`src/rtl/serial_word_deframer_pkg.sv`:
```
// Shared types and line-level constants for the serial word deframer.
// Covers the FSM state encoding and the start/stop bit values.
package deframer_pkg;

   typedef enum logic [1:0] {
      IDLE  = 2'd0,
      SHIFT = 2'd1,
      STOP  = 2'd2
   } state_t;

   localparam logic START_BIT = 1'b1;
   localparam logic STOP_BIT  = 1'b0;

endpackage

```
`src/rtl/serial_word_deframer_if.sv`:
```
// Valid/ready word output channel between the deframer and its downstream consumer.
// The deframer side uses the master modport; the consumer uses slave.
interface serial_word_deframer_if #(
   parameter int WIDTH = 8
);

   logic [WIDTH-1:0] word_out;
   logic             word_valid;
   logic             word_ready;

   modport master (
      output word_out,
      output word_valid,
      input  word_ready
   );

   modport slave (
      input  word_out,
      input  word_valid,
      output word_ready
   );

endinterface

```
`src/rtl/serial_word_deframer_sipo.sv`:
```
// Serial-in parallel-out shift register with shift enable and synchronous clear.
// The MSB_FIRST parameter sets which end of the register the first shifted bit reaches.
module sipo_shreg
   import deframer_pkg::*;
#(
   parameter int WIDTH     = 8,
   parameter bit MSB_FIRST = 1'b1
) (
   input  logic             clk,
   input  logic             rst,
   input  logic             clr,
   input  logic             shift_en,
   input  logic             din,
   output logic [WIDTH-1:0] q
);

   // After exactly WIDTH shifts, the first bit has reached the far end of the register.
   always_ff @(posedge clk) begin
      if (rst || clr) begin
         q <= '0;
      end else if (shift_en) begin
         if (MSB_FIRST) begin
            q <= {q[WIDTH-2:0], din};
         end else begin
            q <= {din, q[WIDTH-1:1]};
         end
      end
   end

endmodule

```
`src/rtl/serial_word_deframer.sv`:
```
// Rebuilds start/payload/stop framed words from a strobed serial bit stream.
// Completed words go into a valid/ready holding register, with framing and overrun flags.
module serial_word_deframer
   import deframer_pkg::*;
#(
   parameter int WIDTH     = 8,
   parameter bit MSB_FIRST = 1'b1
) (
   input  logic                   clk,
   input  logic                   rst,
   input  logic                   data_in,
   input  logic                   bit_en,
   input  logic                   clr_status,
   serial_word_deframer_if.master out_if,
   output logic                   framing_err,
   output logic                   overrun,
   output logic                   busy
);

   localparam int             CW       = $clog2(WIDTH + 1);
   localparam logic [CW-1:0]  LAST_CNT = CW'(WIDTH - 1);

   state_t           state;
   state_t           next_state;
   logic [CW-1:0]    bit_cnt;
   logic             start_det;
   logic             shift_en;
   logic             good_stop;
   logic             bad_stop;
   logic [WIDTH-1:0] shreg_q;
   logic [WIDTH-1:0] word_q;
   logic             valid_q;

   always_ff @(posedge clk) begin
      if (rst) begin
         state <= IDLE;
      end else begin
         state <= next_state;
      end
   end

   always_comb begin
      next_state = state;
      if (bit_en) begin
         case (state)
            IDLE:    if (data_in == START_BIT) next_state = SHIFT;
            SHIFT:   if (bit_cnt == LAST_CNT) next_state = STOP;
            STOP:    next_state = IDLE;
            default: next_state = IDLE;
         endcase
      end
   end

   always_comb begin
      busy      = (state != IDLE);
      start_det = bit_en && (state == IDLE) && (data_in == START_BIT);
      shift_en  = bit_en && (state == SHIFT);
      good_stop = bit_en && (state == STOP) && (data_in == STOP_BIT);
      bad_stop  = bit_en && (state == STOP) && (data_in != STOP_BIT);
   end

   // The counter moves only on strobes and tops out at WIDTH on the last payload bit.
   always_ff @(posedge clk) begin
      if (rst || start_det) begin
         bit_cnt <= '0;
      end else if (shift_en) begin
         bit_cnt <= bit_cnt + 1'b1;
      end else if (bit_en && (state == STOP)) begin
         bit_cnt <= '0;
      end
   end

   sipo_shreg #(
      .WIDTH     (WIDTH),
      .MSB_FIRST (MSB_FIRST)
   ) u_sipo (
      .clk      (clk),
      .rst      (rst),
      .clr      (start_det),
      .shift_en (shift_en),
      .din      (data_in),
      .q        (shreg_q)
   );

   // A new word may load only when the register is empty or emptying on this same edge.
   always_ff @(posedge clk) begin
      if (rst) begin
         word_q      <= '0;
         valid_q     <= 1'b0;
         framing_err <= 1'b0;
         overrun     <= 1'b0;
      end else begin
         framing_err <= bad_stop;
         if (good_stop && (!valid_q || out_if.word_ready)) begin
            word_q  <= shreg_q;
            valid_q <= 1'b1;
         end else if (valid_q && out_if.word_ready) begin
            valid_q <= 1'b0;
         end
         if (good_stop && valid_q && !out_if.word_ready) begin
            overrun <= 1'b1;
         end else if (clr_status) begin
            overrun <= 1'b0;
         end
      end
   end

   assign out_if.word_out   = word_q;
   assign out_if.word_valid = valid_q;

endmodule

```
`src/flat_wrapper.sv`:
```
// flat-port wrapper written by rule: the top's interface ports become plain ports
module serial_word_deframer_flat import deframer_pkg::*;
#(
   parameter int WIDTH     = 8,
   parameter bit MSB_FIRST = 1'b1
)
  (clk, rst, data_in, bit_en, clr_status, framing_err, overrun, busy, out_if_word_out, out_if_word_valid, out_if_word_ready);
  serial_word_deframer_if #(.WIDTH(WIDTH)) out_if_i ();
  input  logic clk;
  input  logic rst;
  input  logic data_in;
  input  logic bit_en;
  input  logic clr_status;
  output logic framing_err;
  output logic overrun;
  output logic busy;
  output wire logic [$bits(out_if_i.word_out)-1:0] out_if_word_out;
  output wire logic [$bits(out_if_i.word_valid)-1:0] out_if_word_valid;
  input wire logic [$bits(out_if_i.word_ready)-1:0] out_if_word_ready;
  assign out_if_word_out = out_if_i.word_out;
  assign out_if_word_valid = out_if_i.word_valid;
  assign out_if_i.word_ready = out_if_word_ready;
  serial_word_deframer #(.WIDTH(WIDTH), .MSB_FIRST(MSB_FIRST)) u_core (.clk(clk), .rst(rst), .data_in(data_in), .bit_en(bit_en), .clr_status(clr_status), .out_if(out_if_i), .framing_err(framing_err), .overrun(overrun), .busy(busy));
endmodule
```
`config.mk`:
```
export PLATFORM = asap7
export DESIGN_NAME = serial_word_deframer_flat
export DESIGN_NICKNAME = d
export VERILOG_FILES = /design/src/rtl/serial_word_deframer_pkg.sv /design/src/rtl/serial_word_deframer_if.sv /design/src/rtl/serial_word_deframer_sipo.sv /design/src/rtl/serial_word_deframer.sv /design/src/flat_wrapper.sv
export SDC_FILE = /design/constraint.sdc
export NUM_CORES = 1
export LEC_CHECK = 0
export BUFFER_PORTS_ARGS = -buffer_cell BUFx4_ASAP7_75t_R
export CAP_MARGIN = 10
export CORE_MARGIN = 1.2
export CORE_UTILIZATION = 51
export CORNER = TC
export CTS_BUF_LIST = BUFx16f_ASAP7_75t_R
export DETAILED_ROUTE_END_ITERATION = 8
export HOLD_SLACK_MARGIN = 2.0
export PLACE_DENSITY = 0.81
export SYNTH_ARGS = -nofsm -noshare
export SYNTH_HDL_FRONTEND = slang
export SYNTH_SLANG_ARGS = --single-unit
```
`constraint.sdc`:
```
# times in ps, capacitances in fF
create_clock -name clk -period 220 [get_ports clk]
set_input_delay 22 -clock clk [delete_from_list [all_inputs] [get_ports clk]]
set_output_delay 22 -clock clk [all_outputs]
set_load 1 [all_outputs]
```
==> impl_metrics.py, run 1 <==
metrics = {
    "status": {
        "status": "finished, final reports clean",
    },
    "routing": {
        "route.m4.wl_um": 12,
        "wl_m2_um": 98,
        "routed_wirelength_um": 252,
        "viasPerCell": 5.81,
        "drt_iter0_markers": 41,
        "ant_nets": 0,
        "dr.pass1.iters": 2,
        "topRoutingLayerUsed": "M5",
        "wl_m3_um": 122,
        "dr_total_vias": 1052,
        "drc": 0,
        "wl_per_cell_um": 1.39,
    },
    "worst_setup_path": {
        "cp_data_arrival_time_ps": 243,
        "start_kind": "register",
        "setup.worst_path.end_class": "register",
        "worstPathRequired_ps": 252,
        "crit_type": "register to register",
        "crit_path_max_fanout": 9,
    },
    "logic_synthesis": {
        "avgSynthCellArea_um2": 0.134,
        "synth-async-reset-ratio_pct": 0,
        "synthFlopType": "DFFHQNx1",
        "ys_seq_elements": 25,
        "syn_nets": 129,
        "yosysSeqAreaShare_pct": 44.2,
        "yosysWarningCount": 1,
        "synth_common_cells": "DFFHQNx1 (25), INVx1 (21), OA211x2 (18)",
        "post-synth-top-count-cell": "DFFHQNx1",
        "syn_area_um2": 16.5,
        "yosys.area.top_type": "DFFHQNx1",
        "yosysUniqueCellTypes": 26,
        "synth_area_leaders": "DFFHQNx1 (44%), OA211x2 (13%), NAND2x1 (9.0%)",
        "synth_cells": 123,
        "yosys.area.top_type_share_pct": 44.2,
    },
    "global_route": {
        "grt_pass1_wl_um": 447,
        "grt_overflow_total": 0,
        "grt_start_max_net_pins": 14,
        "grtUsageTotal_pct": 5.15,
        "grt_pass1_vias": 1050,
    },
    "cells_and_area": {
        "final_cell_count_no_fill": 181,
        "diodes": 0,
        "n_fill_cell": 154,
        "final_area_um2": 20.0,
        "syn_to_final_growth_pct": 21.2,
        "nNetsFinal": 148,
        "drive_gt1_share_pct": 37.6,
        "multi_input_area_um2": 7.41,
        "regArea_um2": 7.29,
    },
    "die": {
        "io-pin-count": 18,
        "start_util_pct": 54.3,
        "core_area_um2": 30.3,
        "die-area_um2": 65.3,
        "die_h_um": 8.08,
        "fp.dieW_um": 8.08,
        "rows": 20,
    },
    "timing": {
        "hold_violations": 0,
        "skew_ps": 1.81,
        "setup_violations": 0,
        "rsz0062_at_grt": "no",
        "fmax_ghz": 4.73,
        "max_slew_margin_pct": 78.1,
        "worstMarginPinSlew_ps": 70.0,
        "finalCritPeriodShare_pct": 96.0,
        "fin_crit_ps": 211,
        "drv_slew": 0,
        "fin_tns_setup_ps": 0,
        "whs_ps": 2.87,
    },
    "place": {
        "dp_cells": 177,
        "place_hpwl_um": 193,
        "postPlaceCellArea_um2": 19.0,
        "gp_congestion": 0.465,
        "port_buffers": 17,
    },
    "power_and_ir_drop": {
        "p_leak_uw": 0.0200,
        "power_per_cell_area_mw_per_mm2": 15300,
        "ir_worst_vdd_mv": 10.8,
    },
    "cts": {
        "htree_num_levels": 1,
        "tritoncts": "done",
        "cts_setup_buffers": 0,
        "clock_latency_ps": 37,
        "numCtsBuffers": 3,
        "cts_root_buf": "BUFx16f",
        "post_cts_resized": 0,
        "clk_pin_slew_worst_paths_ps": 11,
        "cts.path.max_buffers": 2,
        "hold_buffers": 0,
        "clock_sinks": 25,
    },
    "job": {
        "drv_cap": 0,
    },
    "hold_path": {
        "hold_class": "primary input to register",
    },
}
## layer usage
layer,GRT usage [%],up-vias
M3,9.79,35
M6,0,0
M2,10.8,555
M1,-,445
M4,1.61,17
M5,2.98,0
M7,0,-
## where the power goes
group | switching [uW] | internal [uW] | total, uW
registers | 2.68 | 140 | 143
logic | 11.6 | 9.68 | 21.3
clock network | 45.9 | 95.4 | 141
## final timing paths
kind | start | cells after the start | to | slack (ps)
setup / recovery | u_core.state[1]$_SDFFE_PP0P_ | 4 | u_core.bit_cnt[3]$_SDFFE_PP0P_ | 9
hold reg to reg | u_core.overrun$_SDFFE_PP0P_ | 2 | u_core.overrun$_SDFFE_PP0P_ | 70
setup reg to reg | u_core.state[1]$_SDFFE_PP0P_ | 4 | u_core.bit_cnt[3]$_SDFFE_PP0P_ | 9
hold / removal | rst | 2 | u_core.out_if.word_valid$_SDFFE_PP0P_ | 3
## stage by stage
step	setup WS [ps]	utilization (%)	total power (uW)
after floorplan	5.66	-	162
after global placement	11.4	62.5	167
after detailed placement	10.6	62.5	167
after CTS	10.3	65.8	306
after global routing	3.29	65.8	313
final	8.72	65.8	305
## cells by family after synthesis
logic type / after synthesis / synth area share [%]
AOI/OAI and AO/OA: 30 / 21.4
DFF: 25 / 44.2
buffers and inverters: 29 / 10.8
and+or+nand+nor: 39 / 23.5
## state kept, by name (all words and copies together), names as in the netlist
signal and count:
u_core.state 2, u_core.overrun 1, u_core.framing_err 1, u_core.out_if.word_out 8
u_core.u_sipo.q 8, u_core.bit_cnt 4, u_core.out_if.word_valid 1
## layout by cell type, fill, tap and decap left out
cell type	instances
NAND2x1	17
OA21x2	3
AO21x1	1
OR4x1	3
OR2x2	1
INVx1	22
NOR3x1	1
AO21x2	1
INVx2	2
BUFx16f	3
AND5x2	1
OR3x1	3
BUFx3	2
AOI21x1	1
OR2x6	1
DFFHQNx1	25
OA211x2	18
BUFx4	17
OAI21x1	2
AND3x1	4
NOR2x1	5
AO32x1	1
NAND2x2	1
BUFx6f	1
AOI211x1	1
OAI22x1	2
AND2x2	2
## area by class of cell
type                            count  share of cell area (%)
Clock buffer                        3                    4.82
Clock inverter                      1                   0.219
Inverter                           23                    5.19
Multi-Input combinational cell     69                    37.1
Sequential cell                    25                    36.5
Tap cell                           40                    5.84
Timing Repair Buffer               20                    10.3
## worst max-delay path, cell delays in order (launching register included)
cell and delay, ps:
DFFHQNx1 69, NAND2x2 33, NOR2x1 39, AO21x1 30, OA211x2 34
Note: power is estimated with default switching activity, not from simulation.
==> run 2: changes to the inputs <==
--- a/config.mk
+++ b/config.mk
@@ -8,12 +8,12 @@
 export BUFFER_PORTS_ARGS = -buffer_cell BUFx4_ASAP7_75t_R
 export CAP_MARGIN = 10
 export CORE_MARGIN = 1.2
-export CORE_UTILIZATION = 51
+export CORE_UTILIZATION = 50
 export CORNER = TC
 export CTS_BUF_LIST = BUFx16f_ASAP7_75t_R
 export DETAILED_ROUTE_END_ITERATION = 8
 export HOLD_SLACK_MARGIN = 2.0
-export PLACE_DENSITY = 0.81
+export PLACE_DENSITY = 0.8
 export SYNTH_ARGS = -nofsm -noshare
 export SYNTH_HDL_FRONTEND = slang
 export SYNTH_SLANG_ARGS = --single-unit
==> run 2 against run 1 <==
Compared with the run above: fmax decreased by 1.5%; utilization is 1.1 points lower; critical path depth is the same; sequential power is essentially flat; clock-buffer cell count unchanged; critical path type unchanged; setup slack lost 3.1 ps.
==> impl_metrics.py, run 2 (synthesis gave the netlist of run 1 again) <==
metrics = {
    "cells_and_area": {
        "final_cell_mix": "DFFHQNx1 (25), INVx1 (21), OA211x2 (18)",
        "final_common_cell": "DFFHQNx1",
        "syn_to_final_growth_pct": 20.4,
        "final_area_um2": 19.8,
        "diodes": 0,
        "drive_gt1_share_pct": 37.9,
        "n_fill_cell": 167,
        "nNetsFinal": 147,
    },
    "global_route": {
        "grt_start_max_net_pins": 15,
        "grtUsageTotal_pct": 4.85,
        "grt_pass1_vias": 1005,
        "grt_overflow_total": 0,
        "grt_pass1_wl_um": 429,
    },
    "worst_setup_path": {
        "crit_chain": "NAND2x2 > NOR2x1 > AO21x1 > OA211x2",
        "slowest_delay_ps": 70,
        "slowest_stage": "DFFHQNx1",
        "worstPathRequired_ps": 252,
        "cp_data_arrival_time_ps": 246,
        "path_delay_family": "simple AND/OR/NAND/NOR gates",
        "critPathBufInv": 0,
        "crit_path_max_fanout": 9,
        "critPathLaunch": "u_core.state[1]$_SDFFE_PP0P_",
        "r2r_start": "u_core.state[1]$_SDFFE_PP0P_",
        "setup.worst_path.end_class": "register",
        "crit_type": "register to register",
        "start_kind": "register",
    },
    "cts": {
        "hold_buffers": 0,
        "cts_setup_buffers": 0,
        "clock_sinks": 25,
        "htree_num_levels": 1,
        "post_cts_resized": 0,
        "clk_pin_slew_worst_paths_ps": 11,
        "clock_latency_ps": 37,
        "numCtsBuffers": 3,
        "cts_root_buf": "BUFx16f",
        "cts.path.max_buffers": 2,
        "tritoncts": "done",
    },
    "routing": {
        "route.m4.wl_um": 15,
        "wl_m2_um": 97,
        "ant_nets": 0,
        "viasPerCell": 5.91,
        "routed_wirelength_um": 251,
        "wl_m3_um": 120,
        "dr_total_vias": 1063,
        "wl_per_cell_um": 1.39,
        "drt_iter0_markers": 20,
        "dr.pass1.iters": 2,
        "drc": 0,
    },
    "place": {
        "gp_congestion": 0.453,
        "port_buffers": 17,
        "place_hpwl_um": 195,
        "postPlaceCellArea_um2": 18.8,
        "place_ws_ps": 8.71,
    },
    "status": {
        "status": "finished, final reports clean",
    },
    "timing": {
        "max_slew_margin_pct": 78.9,
        "setup_ws_ps": 5.58,
        "skew_ps": 1.89,
        "finalCritPeriodShare_pct": 97.5,
        "worstMarginPinSlew_ps": 67.4,
        "drv_slew": 0,
        "fmax_ghz": 4.66,
        "hold_violations": 0,
        "rsz0062_at_grt": "no",
        "fin_tns_setup_ps": 0,
        "fin_crit_ps": 214,
        "setup_violations": 0,
    },
    "die": {
        "die-area_um2": 66.3,
        "start_util_pct": 53.8,
        "core_area_um2": 30.6,
        "die_h_um": 8.14,
        "io-pin-count": 18,
        "fp.dieW_um": 8.14,
        "rows": 20,
    },
    "power_and_ir_drop": {
        "power_per_cell_area_mw_per_mm2": 15400,
        "p_leak_uw": 0.0198,
        "ir_worst_vdd_mv": 10.5,
    },
    "job": {
        "drv_cap": 0,
    },
    "hold_path": {
        "hold_class": "primary input to register",
        "hold_path_startpoint": "rst",
    },
}
-- run 2: cell types whose count changed in the layout (fill, tap and decap cells not counted), sizes merged --
cell  before  now
BUF       23   22
-- run 2: per-layer routing --
layer  vias to the layer above  GRT usage [%]  part of all wire, %
M1                         443              -                    -
M6                           0              0                    0
M3                          46           9.69                   48
M2                         557           10.1                   39
M5                           0           2.37                  6.8
M4                          17           1.53                  6.0
M7                           -              0                    0
-- run 2: per-stage QoR --
stage	hold slack [ps]	total power [uW]	std cells	util, %
2_1_floorplan	16.7	162	123	-
5_1_grt	2.28	313	180	64.8
3_5_place_dp	42.0	166	176	61.4
6_report	3.65	306	180	64.8
3_3_place_gp	41.5	165	176	61.4
4_1_cts	3.65	308	180	64.8
-- run 2: final timing paths --
| check | endpoint | slack, ps | cells past startpoint |
|---|---|---|---|
| min reg2reg | u_core.overrun$_SDFFE_PP0P_ | 69 | 2 |
| max | u_core.bit_cnt[3]$_SDFFE_PP0P_ | 6 | 4 |
| min | u_core.out_if.word_valid$_SDFFE_PP0P_ | 4 | 2 |
| max reg2reg | u_core.bit_cnt[3]$_SDFFE_PP0P_ | 6 | 4 |
-- run 2: cell type report --
| class | instances | area [um2] | area share [%] |
|---|---|---|---|
| multi-input cells | 69 | 7.41 | 37.4 |
| clock buffers | 3 | 0.962 | 4.85 |
| well taps | 40 | 1.17 | 5.88 |
| clock inverters | 1 | 0.0583 | 0.294 |
| flip-flops and latches | 25 | 7.29 | 36.8 |
| inverters | 23 | 1.04 | 5.22 |
| repair buffers | 19 | 1.91 | 9.63 |
-- run 2: report_power, final --
| group | switching [uW] | leakage, uW | total, uW | internal, uW |
|---|---|---|---|---|
| combinational | 11.5 | 0.0127 | 20.4 | 8.83 |
| sequential | 2.46 | 0.00549 | 142 | 140 |
| clock | 47.9 | 0.00159 | 144 | 95.7 |
